## config.mk

```make
export PLATFORM = ihp-sg13g2
export DESIGN_NAME = inc_unit
export DESIGN_NICKNAME = d
export VERILOG_FILES = /design/src/rtl/inc_unit.sv
export SDC_FILE = /design/constraint.sdc
export NUM_CORES = 1
export LEC_CHECK = 0
export ABC_AREA = 0
export BUFFER_PORTS_ARGS = -buffer_cell sg13g2_buf_2
export CORE_UTILIZATION = 45
export CTS_CLUSTER_SIZE = 8
export DETAILED_ROUTE_END_ITERATION = 12
export PLACE_DENSITY = 0.7
export SLEW_MARGIN = 20
export SYNTH_ARGS = -nofsm -noshare
export SYNTH_HDL_FRONTEND = slang
export SYNTH_SLANG_ARGS = --single-unit
```

## constraint.sdc

```tcl
create_clock -name clk -period 1 [get_ports clk]
set_input_delay 0.1 -clock clk [delete_from_list [all_inputs] [get_ports clk]]
set_output_delay 0.1 -clock clk [all_outputs]
set_load 0.05 [all_outputs]
```

## src/rtl/inc_unit.sv

```systemverilog
// inc_unit: 16-bit address incrementer with its Inc result register.
// Samples the address bus on a request, waits a modelled relay-settling
// delay, then writes sample+1 into the Inc register and pulses done.
module inc_unit #(
    parameter int ADDR_W        = 16,
    parameter int SETTLE_CYCLES = 4
) (
    input  logic              clk,
    input  logic              reset,
    input  logic [ADDR_W-1:0] addr_in,
    input  logic              ld_inc,
    input  logic              sel_inc,
    output logic [ADDR_W-1:0] addr_out,
    output logic              addr_oe,
    output logic              busy,
    output logic              done,
    output logic              carry,
    output logic              led_ld_inc,
    output logic              led_sel_inc
);

    typedef enum logic {
        IDLE   = 1'b0,
        SETTLE = 1'b1
    } state_t;

    // Counter starts at SETTLE_CYCLES-1 so the write lands exactly
    // SETTLE_CYCLES edges after the accepting edge.
    localparam logic [3:0] CNT_INIT = 4'(SETTLE_CYCLES - 1);

    state_t              state_q;
    logic [ADDR_W-1:0]   inc_q;
    logic [ADDR_W-1:0]   sample_q;
    logic [3:0]          cnt_q;
    logic                done_q;
    logic                carry_q;
    logic [ADDR_W:0]     sum_d;

    // Widened sum: the extra top bit is the wrap from all-ones to zero.
    assign sum_d = {1'b0, sample_q} + {{ADDR_W{1'b0}}, 1'b1};

    // Request/settle sequencer; done and carry are registered outputs.
    always_ff @(posedge clk or posedge reset) begin
        if (reset) begin
            state_q  <= IDLE;
            inc_q    <= '0;
            sample_q <= '0;
            cnt_q    <= '0;
            done_q   <= 1'b0;
            carry_q  <= 1'b0;
        end else begin
            done_q <= 1'b0;
            case (state_q)
                IDLE: begin
                    if (ld_inc) begin
                        sample_q <= addr_in;
                        cnt_q    <= CNT_INIT;
                        state_q  <= SETTLE;
                    end
                end
                SETTLE: begin
                    // Requests arriving here are dropped, not queued.
                    if (cnt_q != 4'd0) begin
                        cnt_q <= cnt_q - 4'd1;
                    end else begin
                        inc_q   <= sum_d[ADDR_W-1:0];
                        carry_q <= sum_d[ADDR_W];
                        done_q  <= 1'b1;
                        state_q <= IDLE;
                    end
                end
                default: state_q <= IDLE;
            endcase
        end
    end

    // Bus drive and LED mirrors are purely combinational; during SETTLE the
    // bus still shows the previous Inc value.
    always_comb begin
        addr_out    = sel_inc ? inc_q : '0;
        addr_oe     = sel_inc;
        led_ld_inc  = ld_inc;
        led_sel_inc = sel_inc;
    end

    assign busy  = (state_q == SETTLE);
    assign done  = done_q;
    assign carry = carry_q;

endmodule

```

## ihp-sg13g2_excerpts/config.mk

```make
# Some lines of ihp-sg13g2/config.mk
# A value set with ?= is a default, which the design's own settings replace.
export DONT_USE_CELLS += \
sg13g2_lgcp_1 \
sg13g2_sighold \
sg13g2_slgcp_1 \
sg13g2_dfrbp_2
export IO_PLACER_V ?= Metal2
export IO_PLACER_H ?= Metal3
export CORE_MARGIN ?= 17.5
export PLACE_DENSITY ?= 0.65
export MIN_ROUTING_LAYER    ?= Metal2
export MAX_ROUTING_LAYER    ?= Metal5
```

## ihp-sg13g2_excerpts/tech.lef

```lef
# Some lines of ihp-sg13g2/lef/sg13g2_tech.lef
LAYER Metal2
  TYPE ROUTING ;
  DIRECTION VERTICAL ;
  PITCH 0.48 ;
  WIDTH 0.20 ;
END Metal2
LAYER Metal3
  TYPE ROUTING ;
  DIRECTION HORIZONTAL ;
  PITCH 0.42 ;
  WIDTH 0.20 ;
END Metal3
LAYER Metal4
  TYPE ROUTING ;
  DIRECTION VERTICAL ;
  PITCH 0.48 ;
  WIDTH 0.20 ;
END Metal4
LAYER Metal5
  TYPE ROUTING ;
  DIRECTION HORIZONTAL ;
  PITCH 0.42 ;
  WIDTH 0.20 ;
END Metal5
# Some lines of ihp-sg13g2/lef/sg13g2_stdcell.lef
SITE CoreSite
  CLASS CORE ;
  SIZE 0.48 BY 3.78 ;
END CoreSite
```

## ihp-sg13g2_excerpts/setRC.tcl

```tcl
# Some lines of ihp-sg13g2/setRC.tcl
# kohm/um and pF/um, for estimates until the routed wires are extracted.
set_layer_rc -layer Metal2 -resistance 2.53519E-03 -capacitance 1.69121E-04
set_layer_rc -layer Metal3 -resistance 1.54329E-03 -capacitance 1.82832E-04
set_layer_rc -layer Metal4 -resistance 6.31424E-04 -capacitance 1.66454E-04
set_layer_rc -layer Metal5 -resistance 6.84051E-04 -capacitance 8.57431E-05
set_wire_rc -signal -resistance 2.07259E-03 -capacitance 1.73072E-04
set_wire_rc -clock -resistance 2.48603E-03 -capacitance 1.44812E-04
```

## ihp-sg13g2_excerpts/cells.lib

```liberty
/* An excerpt, not the whole library; the values are those that the flow read. It holds, for a
   selection of cell families, the type with the most instances after synthesis (run 1). It also
   covers part of the worst setup path after synthesis (run 1). Delay tables are given for some arcs
   of that path. Further tables are examples, with their first few index points only. Everything
   else is left out. */
/* ihp-sg13g2/lib/sg13g2_stdcell_typ_1p20V_25C.lib */
library (sg13g2_stdcell_typ_1p20V_25C) {
  delay_model : table_lookup;
  capacitive_load_unit (1,pf);
  leakage_power_unit : "1pW";
  time_unit : "1ns";
  voltage_unit : "1V";
  nom_temperature : 25;
  nom_voltage : 1.2;
  operating_conditions (sg13g2_stdcell_typ_1p20V_25C) {
    process : 1;
    temperature : 25;
    voltage : 1.2;
  }
  lu_table_template (TIMING_DELAY_7x7ds1) {
    variable_1 : input_net_transition;
    variable_2 : total_output_net_capacitance;
  }
  power_lut_template (passive_POWER_7x1ds1) {
    variable_1 : input_transition_time;
  }
  cell (sg13g2_and2_1) {
    area : 9.072;
    cell_leakage_power : 137.61;
    pin (X) {
      direction : "output";
      function : "(A*B)";
    }
    pin (A) {
      direction : "input";
      capacitance : 0.00254256;
    }
    pin (B) {
      direction : "input";
      capacitance : 0.00253612;
    }
  }
  cell (sg13g2_buf_4) {
    area : 14.5152;
    pin (X) {
      direction : "output";
      function : "A";
      timing () {
        related_pin : "A";
        timing_sense : positive_unate;
        timing_type : combinational;
        cell_fall (TIMING_DELAY_7x7ds1) {
          index_1 ("0.0186, 0.0966, 0.174, 0.3294, 0.6408, 1.263, 2.5074");
          index_2 ("0.001, 0.0936, 0.156, 0.2592, 0.432, 0.72, 1.2");
          values ( \
            "0.0624446, 0.126646, 0.162059, 0.219971, 0.3164, 0.47678, 0.744084", \
            "0.0998451, 0.165055, 0.200625, 0.258456, 0.354944, 0.515315, 0.782426", \
            "0.124525, 0.191821, 0.227359, 0.285247, 0.381483, 0.541902, 0.809068", \
            "0.159644, 0.231784, 0.267445, 0.325087, 0.421314, 0.581694, 0.848629", \
            "0.206049, 0.287523, 0.324136, 0.381138, 0.476863, 0.636349, 0.903047", \
            "0.260422, 0.356317, 0.393672, 0.451581, 0.546171, 0.704788, 0.970741", \
            "0.316414, 0.433542, 0.476436, 0.536923, 0.632485, 0.792146, 1.05667" \
          );
        }
      }
    }
    pin (A) {
      direction : "input";
      capacitance : 0.00370215;
    }
  }
  cell (sg13g2_dfrbpq_1) {
    area : 48.9888;
    cell_leakage_power : 510.516;
    pin (Q) {
      direction : "output";
      function : "IQ";
    }
    pin (CLK) {
      direction : "input";
      capacitance : 0.00276968;
      internal_power () {
        rise_power (passive_POWER_7x1ds1) {
          index_1 ("0.0186, 0.0966, 0.174");
          values ( \
            "0.0110468, 0.0106605, 0.0106869" \
          );
        }
      }
    }
    pin (D) {
      direction : "input";
      capacitance : 0.00141962;
    }
    pin (RESET_B) {
      direction : "input";
      capacitance : 0.00508666;
    }
    ff (IQ,IQN) {
      clear : "RESET_B'";
      clocked_on : "CLK";
      next_state : "D";
    }
  }
  cell (sg13g2_nand2_1) {
    area : 7.2576;
    cell_leakage_power : 81.2456;
    pin (Y) {
      direction : "output";
      function : "!(A*B)";
    }
    pin (A) {
      direction : "input";
      capacitance : 0.00288593;
    }
    pin (B) {
      direction : "input";
      capacitance : 0.00297812;
    }
  }
  cell (sg13g2_nor3_1) {
    area : 9.072;
    pin (Y) {
      direction : "output";
      function : "!(A+B+C)";
      timing () {
        related_pin : "B";
        timing_sense : negative_unate;
        timing_type : combinational;
        cell_rise (TIMING_DELAY_7x7ds1) {
          index_1 ("0.0186, 0.0966, 0.174, 0.3294, 0.6408, 1.263, 2.5074");
          index_2 ("0.001, 0.0234, 0.039, 0.0648, 0.108, 0.18, 0.3");
          values ( \
            "0.0713288, 0.270165, 0.406929, 0.632144, 1.00944, 1.63824, 2.68612", \
            "0.0964829, 0.298894, 0.436026, 0.66196, 1.03993, 1.66866, 2.71678", \
            "0.112423, 0.325133, 0.462346, 0.688677, 1.06671, 1.69619, 2.74478", \
            "0.133441, 0.375226, 0.51581, 0.743072, 1.12124, 1.75103, 2.80035", \
            "0.161297, 0.45986, 0.614888, 0.851935, 1.23404, 1.86441, 2.91316", \
            "0.203621, 0.587076, 0.772111, 1.03961, 1.44614, 2.08793, 3.13766", \
            "0.268895, 0.768212, 1.00489, 1.33168, 1.80298, 2.50073, 3.58586" \
          );
        }
      }
    }
    pin (A) {
      direction : "input";
      capacitance : 0.00301098;
    }
    pin (B) {
      direction : "input";
      capacitance : 0.00302226;
    }
    pin (C) {
      direction : "input";
      capacitance : 0.00289876;
    }
  }
  cell (sg13g2_o21ai_1) {
    area : 9.072;
    cell_leakage_power : 126.64;
    pin (Y) {
      direction : "output";
      function : "!((A1+A2)*B1)";
    }
    pin (A1) {
      direction : "input";
      capacitance : 0.00337155;
    }
    pin (A2) {
      direction : "input";
      capacitance : 0.0033406;
    }
    pin (B1) {
      direction : "input";
      capacitance : 0.00320963;
    }
  }
  cell (sg13g2_or3_1) {
    area : 12.7008;
    pin (X) {
      direction : "output";
      function : "(A+B+C)";
      timing () {
        related_pin : "C";
        timing_sense : positive_unate;
        timing_type : combinational;
        cell_fall (TIMING_DELAY_7x7ds1) {
          index_1 ("0.0186, 0.0966, 0.174, 0.3294, 0.6408, 1.263, 2.5074");
          index_2 ("0.001, 0.0234, 0.039, 0.0648, 0.108, 0.18, 0.3");
          values ( \
            "0.11264, 0.18736, 0.225768, 0.284654, 0.381402, 0.541525, 0.807811", \
            "0.141305, 0.216676, 0.254781, 0.314059, 0.410709, 0.570823, 0.837259", \
            "0.164365, 0.241043, 0.27962, 0.339115, 0.436031, 0.596188, 0.862563", \
            "0.199386, 0.278259, 0.316905, 0.37684, 0.474305, 0.634851, 0.901166", \
            "0.247848, 0.333104, 0.372336, 0.432446, 0.529649, 0.690653, 0.957826", \
            "0.310212, 0.407046, 0.448191, 0.509213, 0.606431, 0.766258, 1.0334", \
            "0.393843, 0.510343, 0.555991, 0.619816, 0.718433, 0.879112, 1.14576" \
          );
        }
      }
    }
    pin (A) {
      direction : "input";
      capacitance : 0.00259423;
    }
    pin (B) {
      direction : "input";
      capacitance : 0.00252763;
    }
    pin (C) {
      direction : "input";
      capacitance : 0.00240308;
    }
  }
}
```

---- Cells and area after synthesis (run 1), for the excerpt's cell types ----
instances and area
  cell                           number  total area (sq um)
  dfrbpq_1                       39      1910.6
  nand2_1                        25      181.4
  o21ai_1                        22      199.6
  and2_1                         16      145.2
  nor3_1                         6       54.4
  buf_4                          4       58.1
  or3_1                          1       12.7
  types not in the excerpt (19)  73      827.3
  total                          186     3389.3

---- Slew, load and delay along the worst setup path after synthesis (run 1) ----
No wires, ideal clock.
launch
  path type ............................... reg-to-reg
  launch clock arrival .................... 0.0000 ns
arcs
  cell      arc     edges       input transition (ns)  fanout  output load (pF)  arc delay (ns)  arrival at the output (ns)
  dfrbpq_1  CLK->Q  rise->rise  0.0000                 8       0.0714            0.3458          0.3458
  nand2b_1  B->Y    rise->fall  0.2953                 3       0.0080            0.1362          0.4820
  or3_1     C->X    fall->fall  0.0920                 1       0.0036            0.1482          0.6302
  buf_4     A->X    fall->fall  0.0364                 5       0.0184            0.0831          0.7133
  buf_4     A->X    fall->fall  0.0296                 10      0.0288            0.0870          0.8003
  nor3_1    B->Y    fall->rise  0.0369                 1       0.0022            0.0884          0.8887
  nand3b_1  A_N->Y  rise->rise  0.0723                 1       0.0014            0.0791          0.9678
end of the path
  arrival time ............................ 0.9678 ns
  required time ........................... 0.8802 ns
  slack ................................... -0.0876 ns

==> qor.txt, run 1 <==
RD Place Congestion - 0.497
Die ar. - 14,800 µm²
top cell type's share of synthesized area - 56.4%
Post-CTS Hold Fix Bufs - 0
failing checks - setup timing
endpoint class of the critical path - register
CP max stage delay - 0.19 ns
Hold Crit Start - addr_in[13]
residual DRC count - 0
Die Ht - 122 µm
LEAKAGE - 0.209 µW
fin. max-slew vios - 0
Mapped Nets - 206
yosys warns - 1
CTS Sinks - 39
total CTS buffers - 9
Final HPWL DP - 4290 µm
Clock Skews - 0.00612 ns
slowest CP cell - dfrbpq_1
DRT Pass-1 Iters - 4
syn_area_per_cell - 18.2 µm²
critical path peak fanout - 7
diode count - 0
most frequent cells after synthesis - dfrbpq_1 (39), nand2_1 (25), o21ai_1 (22)
DR WL/cell - 20.1 µm
setup violators final - 2
combined area of all synthesized cells - 3390 µm²
Post-Place Worst Slack - 0.0167 ns
Final Critical Period - 1.02 ns
IO buf count - 41
cell mode on critical path - nand4_1
Synth Instances - 186
period utilization - 102%
final setup margin - -0.0206 ns
Reg clk slew, reported paths - 0.04 ns
1st-iter DRT viols - 84
I/O Pins - 42
Max Cap Violations - 0
Synth Flop Type - dfrbpq_1
CP startpoint - sample_q[0]
ANT nets after route - 0
Netlist cell types - 26
Via density - 5.36
total wire length - 5480 µm
gr ovfl total - 0
largest net degree at the start of global routing - 9
area grow syn2layout - 24.7%
Seq/Total Area, Yosys - 56.4%
Final Hold Viols - 0
WS Path Type - reg2reg
tap cells - 0
Core ar. - 7190 µm²
Skew-Pair Late Insertion Delay - 0.23 ns
CP arrival - 1.12 ns
Yosys top cell by area - dfrbpq_1
f_max - 980 MHz
Worst EP required - 1.10 ns
top-count cell post-synth - dfrbpq_1
worst rel slew slack - 91.0%
Worst IR Drop VDD - 25.3 mV
standard-cell rows - 22
initial antenna violation count - 0
CP Launch Type - register
initial cell density of the core - 47.2%
CTS max path bufs - 2
main area contributors after synthesis - dfrbpq_1 (56%), o21ai_1 (5.9%), mux2_1 (5.4%)
Hold Crit Class - in2reg
CTS tree - done
Final Util - 58.8%
pwr/cell area - 1410 nW/µm²
Worst-Margin Slew - 0.227 ns
Reg-to-Reg Start - sample_q[0]
#FFs+latches synth - 39
via count - 1,459
max-fanout violation count - 0
Final Net Count - 287
status - complete, but fails checks
CTS H-Tree Depth - 3
Root Buffer - buf_4
vias in the first global route - 1,540
share of layout cells above drive strength 1 - 26.8%
RSZ-0062 raised after global routing - true
first-pass GRT wire length - 8750 µm
chip width - 122 µm
GRT Total Usage - 5.44%
cell breakdown of the critical path - nand4_1 -> buf_4 -> nor4_2 -> nand3b_1 -> nand4_1
==> area by class of cell <==
| class | count | area, µm² |
|---|---|---|
| clock inverters | 1 | 5.44 |
| clock buffers | 15 | 174 |
| multi-input cells | 124 | 1340 |
| inverters | 12 | 67.1 |
| repair buffers | 81 | 728 |
| fillers | 389 | 2960 |
| flip-flops and latches | 39 | 1910 |
==> cell usage in the layout (no fill, tap or decap) <==
cell,instances
a21o_1,1
a22oi_1,1
and2_1,16
buf_1,33
buf_2,48
buf_4,14
buf_8,1
dfrbpq_1,38
dfrbpq_2,1
inv_1,12
inv_2,1
mux2_1,10
mux2_2,1
nand2_1,25
nand2b_1,2
nand3_1,5
nand3b_1,5
nand4_1,6
nor2_1,2
nor2_2,2
nor2b_2,1
nor3_1,5
nor3_2,1
nor4_1,1
nor4_2,3
o21ai_1,22
or2_1,1
or3_1,1
xnor2_1,10
xor2_1,3
==> path summary, 6_finish.rpt <==
kind	end	slack (ns)	cells after the start
worst max-delay path	inc_q[15]	-0.02	5
worst min-delay path	sample_q[13]	0.03	3
worst max register to register	inc_q[15]	-0.02	5
worst min register to register	inc_q[1]	0.28	2
max in group asynchronous	inc_q[12]	0.53	3
min in group asynchronous	sample_q[1]	0.19	2
==> logic make-up after synthesis <==
| group | Yosys count | synth area share (%) |
|---|---|---|
| XOR/XNOR | 13 | 5.57 |
| multiplexers | 11 | 5.94 |
| buffers and inverters | 23 | 5.25 |
| AO/OA/AOI/OAI | 24 | 6.58 |
| AND/OR/NAND/NOR | 76 | 20.3 |
| flip-flops | 39 | 56.4 |
==> routing by layer <==
| metal | wire, µm | global-route usage [%] | part of all wire [%] | up-vias |
|---|---|---|---|---|
| Metal1 | - | - | - | 820 |
| Metal2 | 2940 | 13.3 | 54 | 623 |
| Metal3 | 2480 | 8.92 | 45 | 16 |
| Metal4 | 52 | 0 | 0.95 | 0 |
| Metal5 | 0 | 0 | 0 | - |
==> registers in the layout, indices dropped and copies added (netlist names) <==
signal / count
busy: 1
done: 1
inc_q: 16
cnt_q: 4
sample_q: 16
carry: 1
==> worst max-delay path: cells and delay by family, from the launching register on <==
family	cells	cell delay, ns
buf+inv	1	0.14
simple gates	4	0.57
flops	1	0.19
==> stage by stage <==
stage          total power (µW)  TNS, ns  hold slack [ns]  instances  area [µm²]
3_3_place_gp               5170        0            0.267        253        3970
3_5_place_dp               5220        0            0.266        253        3970
5_1_grt                    6340   -0.713           0.0215        272        4230
2_1_floorplan              4650        0            0.196        186        3390
4_1_cts                    5960        0           0.0260        269        4150
6_report                   5980  -0.0300           0.0305        272        4230
==> power breakdown <==
part           switching, µW  internal (µW)
combinational           1100            834
sequential               227           3070
clock                    351            400
==> timing repair <==
item,in CTS,in global routing
pin swaps,1,4
endpoints found under the setup margin,1,17
gates resized for setup,0,8
setup buffers,0,3
No activity file was read; power rests on OpenSTA's default activity.
==> run 2, diff against run 1 <==
==> constraint.sdc (replaced) <==
create_clock -name clk -period 1 [get_ports clk]
set_input_delay 0.15 -clock clk [delete_from_list [all_inputs] [get_ports clk]]
set_output_delay 0.15 -clock clk [all_outputs]
set_load 0.05 [all_outputs]
==> run 2 against run 1 <==
Against the previous run: the run now ends clean; clock skew shrank 0.00067 ns; hold slack gained 0.054 ns; sequential share of layout area grew 0.71 points; largest cell class unchanged; highest routed layer unchanged.
==> qor.txt, run 2 (same netlist as run 1, synthesis figures left out) <==
status - finished clean
I/O Pins - 42 (unchanged)
WS Path Type - reg2reg
share of layout cells above drive strength 1 - 25.6% (-1.3 points)
max-fanout violation count - 0 (unchanged)
Final Util - 58.0% (-0.86 points)
ANT nets after route - 0 (unchanged)
Hold Crit Class - in2reg
vias in the first global route - 1,505 (-2.3%)
CTS Sinks - 39 (unchanged)
diode count - 0 (unchanged)
worst rel slew slack - 90.4% (-0.52 points)
most common cell after layout, fill and taps aside - buf_2
Via density - 5.50 (+2.5%)
DR WL/cell - 20.3 µm (+0.65%)
tap cells - 0 (unchanged)
residual DRC count - 0 (unchanged)
CTS H-Tree Depth - 3 (unchanged)
GRT Total Usage - 5.54% (+0.11 points)
IO buf count - 41 (unchanged)
1st-iter DRT viols - 52 (-38%)
Max Cap Violations - 0 (unchanged)
standard-cell rows - 22 (unchanged)
critical path peak fanout - 6 (-1)
initial cell density of the core - 47.2% (unchanged)
Buf/Inv on CP - 1 (unchanged)
DRT Pass-1 Iters - 4 (unchanged)
CP max stage delay - 0.24 ns (+0.05 ns)
Die Ht - 122 µm (unchanged)
period utilization - 99.4% (-2.6 points)
Worst EP required - 1.10 ns (about the same)
Core ar. - 7190 µm² (unchanged)
RSZ-0062 raised after global routing - true
CTS tree - done
commonest non-fill, non-tap cells in the layout - buf_2 (49), dfrbpq_1 (37), buf_1 (34)
CTS max path bufs - 2 (unchanged)
total wire length - 5470 µm (about the same)
Placed Cells - 252 (-0.40%)
Root Buffer - buf_4
via count - 1,485 (+1.8%)
area grow syn2layout - 22.9%
chip width - 122 µm (unchanged)
endpoint class of the critical path - register
RD Place Congestion - 0.492 (-1.1%)
final setup margin - 0.00558 ns (+0.0261 ns)
cell breakdown of the critical path - nand4_1 -> buf_4 -> nor4_2 -> nand4_1 -> nand4_1
fin. max-slew vios - 0 (unchanged)
Final Net Count - 285 (-0.70%)
Reg clk slew, reported paths - 0.04 ns (about the same)
Die ar. - 14,800 µm² (unchanged)
Skew-Pair Late Insertion Delay - 0.22 ns (about the same)
first-pass GRT wire length - 8810 µm (+0.65%)
Worst IR Drop VDD - 17.6 mV (-30%)
Final Hold Viols - 0 (unchanged)
largest registers - inc_q (16), sample_q (16), cnt_q (4)
largest net degree at the start of global routing - 9 (unchanged)
final cell count without fillers - 270 (-0.74%)
gr ovfl total - 0 (unchanged)
Post-Place Worst Slack - 0.00332 ns (-0.0134 ns)
Pwr Total - 5950 µW (-0.51%)
initial antenna violation count - 0 (unchanged)
delay-heaviest family, CP - simple AND/OR/NAND/NOR gates
cell mode on critical path - nand4_1
Final HPWL DP - 4420 µm (+2.9%)
Clock Skews - 0.00545 ns (-0.000671 ns)
CP arrival - 1.09 ns (-0.03 ns)
f_max - 1010 MHz (+2.6%)
slowest CP cell - nor4_2
total CTS buffers - 9 (unchanged)
CP Launch Type - register
pwr/cell area - 1430 nW/µm² (+0.96%)
LEAKAGE - 0.210 µW (+0.43%)
setup violators final - 0 (-2)
Final Critical Period - 0.994 ns (-0.0261 ns)
Worst-Margin Slew - 0.240 ns (+0.0131 ns)
[run 2: cell count changes in the layout (fill, tap and decap cells not counted), sizes merged]
cell	delta
buf	-2
[run 2: what timing repair did]
action	in CTS	in global routing
hold buffers	0	0
pin swaps	1	8
setup buffers	0	2
resized for setup	0	6
setup endpoints to repair	2	10
[run 2: layout make-up]
class | instances | area [µm²]
fillers | 400 | 3020
repair buffers | 79 | 677
clock inverters | 1 | 5.44
inverters | 12 | 68.9
flip-flops and latches | 39 | 1910
multi-input cells | 124 | 1330
clock buffers | 15 | 174
[run 2: final timing paths]
path,startpoint,endpoint,slack (ns),depth (start not counted)
min in group asynchronous,reset,inc_q[2],0.20,2
worst max register to register,sample_q[0],inc_q[15],0.006,5
worst min register to register,inc_q[9],inc_q[9],0.28,2
worst max-delay path,sample_q[0],inc_q[15],0.006,5
worst min-delay path,addr_in[4],sample_q[4],0.08,3
max in group asynchronous,reset,carry,0.51,3
[run 2: worst min-delay path, delay by kind of cell]
kind,cells,cell delay (ns)
AO/OA/AOI/OAI,1,0.04
buffers and inverters,1,0.06
AND/OR/NAND/NOR,1,0.03
[run 2: metrics by stage]
step                      area [µm²]  TNS [ns]  hold slack (ns)
after detailed placement        3940         0            0.277
after global placement          3940         0            0.274
after floorplan                 3390         0            0.246
after global routing            4170    -0.309           0.0723
final                           4170         0           0.0848
after CTS                       4120         0           0.0758
[run 2: report_power, final]
group          total [µW]  internal (µW)  switching (µW)
clock                 738            399             338
combinational        1910            816            1090
sequential           3300           3070             230
[run 2: layer usage]
metal	up-vias	global-route usage (%)	wire length, µm
Metal3	19	9.67	2710
Metal2	654	12.8	2700
Metal1	812	-	-
Metal4	0	0	61
Metal5	-	0	0
==> run 3, diff against run 2 <==
--- a/config.mk
+++ b/config.mk
@@ -7,10 +7,10 @@
 export LEC_CHECK = 0
 export ABC_AREA = 0
 export BUFFER_PORTS_ARGS = -buffer_cell sg13g2_buf_2
-export CORE_UTILIZATION = 45
+export CORE_UTILIZATION = 44
 export CTS_CLUSTER_SIZE = 8
 export DETAILED_ROUTE_END_ITERATION = 12
-export PLACE_DENSITY = 0.7
+export PLACE_DENSITY = 0.68
 export SLEW_MARGIN = 20
 export SYNTH_ARGS = -nofsm -noshare
 export SYNTH_HDL_FRONTEND = slang
==> run 3 against run 2 <==
Against the previous run: global-route usage is 0.27 points lower; via count is 2.2% lower; maximum frequency is 4.1% higher; core utilization hardly changed; combinational power is 3% higher; count of clock-buffer cells in the layout stayed put; sequential power hardly changed; final area is 1.2% higher; hold slack worse by 0.0019 ns; flip-flop and latch count stayed put; clock power is 2% higher; critical path depth stayed put.
==> qor.txt, run 3 (same netlist as run 1, synthesis figures left out) <==
status - finished clean
LEAKAGE - 0.216 µW (+3.0%)
first-pass GRT wire length - 8950 µm (+1.6%)
Final Hold Viols - 0 (unchanged)
Worst IR Drop VDD - 17.0 mV (-3.4%)
Root Buffer - buf_4
CTS H-Tree Depth - 3 (unchanged)
diode count - 0 (unchanged)
final setup margin - 0.0449 ns (+0.0393 ns)
delay-heaviest family, CP - simple AND/OR/NAND/NOR gates
RD Place Congestion - 0.533 (+8.4%)
Final Net Count - 287 (+0.70%)
chip width - 123 µm (+0.80%)
1st-iter DRT viols - 49 (-5.8%)
cell breakdown of the critical path - nand4_1 -> buf_2 -> nor4_1 -> xnor2_1 -> o21ai_1
endpoint class of the critical path - register
Via density - 5.34 (-2.9%)
WS Path Type - reg2reg
final hold slack - 0.0830 ns (-0.00185 ns)
Reg clk slew, reported paths - 0.04 ns (about the same)
Final HPWL DP - 4380 µm (-0.86%)
slowest CP cell - nor4_1
critical path peak fanout - 5 (-1)
Skew-Pair Late Insertion Delay - 0.22 ns (about the same)
f_max - 1050 MHz (+4.1%)
CP arrival - 1.05 ns (-0.04 ns)
Post-Place Worst Slack - -0.00895 ns (-0.0123 ns)
Worst EP required - 1.09 ns (about the same)
tap cells - 0 (unchanged)
pwr/cell area - 1430 nW/µm² (about the same)
CTS tree - done
largest registers - inc_q (16), sample_q (16), cnt_q (4)
setup violators final - 0 (unchanged)
max-fanout violation count - 0 (unchanged)
total wire length - 5690 µm (+3.9%)
total CTS buffers - 9 (unchanged)
Core ar. - 7260 µm² (+1.1%)
standard-cell rows - 22 (unchanged)
CP max stage delay - 0.21 ns (-0.03 ns)
Final Critical Period - 0.955 ns (-0.0393 ns)
gr ovfl total - 0 (unchanged)
Die ar. - 15,100 µm² (+1.6%)
R2R Setup Slk - 0.04 ns (+0.04 ns)
Buf/Inv on CP - 1 (unchanged)
initial cell density of the core - 46.7% (-0.52 points)
area grow syn2layout - 24.4%
CP Launch Type - register
Die Ht - 123 µm (+0.80%)
Worst-Margin Slew - 0.236 ns (-0.00416 ns)
most common cell after layout, fill and taps aside - buf_2
Hold Crit Class - in2reg
DR WL/cell - 20.9 µm (+3.2%)
I/O Pins - 42 (unchanged)
share of layout cells above drive strength 1 - 26.1% (+0.55 points)
IO buf count - 41 (unchanged)
initial antenna violation count - 0 (unchanged)
GRT Total Usage - 5.27% (-0.27 points)
Post-CTS Hold Fix Bufs - 0 (unchanged)
period utilization - 95.5% (-3.9 points)
vias in the first global route - 1,484 (-1.4%)
via count - 1,452 (-2.2%)
DRT Pass-1 Iters - 4 (unchanged)
commonest non-fill, non-tap cells in the layout - buf_2 (47), dfrbpq_1 (37), buf_1 (35)
Max Cap Violations - 0 (unchanged)
RSZ-0062 raised after global routing - true
residual DRC count - 0 (unchanged)
CTS max path bufs - 2 (unchanged)
worst rel slew slack - 90.6% (+0.17 points)
ANT nets after route - 0 (unchanged)
Clock Skews - 0.00661 ns (+0.00116 ns)
largest net degree at the start of global routing - 9 (unchanged)
fin. max-slew vios - 0 (unchanged)
CTS Sinks - 39 (unchanged)
==> run 3: final timing paths <==
kind                                  start     endpoint  cells past startpoint
max in group asynchronous             reset     inc_q[2]                      3
worst max register to register  sample_q[2]    inc_q[10]                      5
min in group asynchronous             reset  sample_q[5]                      2
worst min register to register     inc_q[9]     inc_q[9]                      2
worst min-delay path             addr_in[7]  sample_q[7]                      3
worst max-delay path            sample_q[2]    inc_q[10]                      5
==> run 3: worst reg2reg max path, stage by stage (launching register included) <==
cell and delay [ns]:
dfrbpq_1 0.18, nand4_1 0.10, buf_2 0.12, nor4_1 0.21
xnor2_1 0.12, o21ai_1 0.09
==> run 3: final cells by class <==
type | count | area, µm²
Multi-Input combinational cell | 124 | 1330
Fill cell | 381 | 3050
Timing Repair Buffer | 81 | 719
Clock inverter | 1 | 5.44
Clock buffer | 15 | 174
Sequential cell | 39 | 1910
Inverter | 12 | 68.9
==> run 3: repair_timing <==
action | CTS | global route
gates resized for setup | 0 | 7
setup endpoints to repair | 2 | 13
pin swaps | 1 | 9
setup buffers | 1 | 4
==> run 3: where the power goes <==
part | switching (µW) | internal [µW]
clock network | 351 | 400
logic | 1120 | 854
registers | 229 | 3070
==> run 3: through the flow <==
step           TNS, ns  cell area, µm²  power [µW]  util, %  cells
6_report             0            4210        6020     58.0    272
2_1_floorplan        0            3390        4650        -    186
5_1_grt         -0.190            4210        6370     58.0    272
3_5_place_dp   -0.0173            3960        5250     54.5    251
4_1_cts              0            4150        6020     57.1    268
3_3_place_gp         0            3960        5210     54.5    251
==> run 3: per-layer routing <==
metal / global-route usage, % / vias up / wire, µm
Metal5: 0 / - / 0
Metal4: 0 / 0 / 35
Metal3: 8.80 / 11 / 2680
Metal2: 12.8 / 620 / 2970
Metal1: - / 821 / -
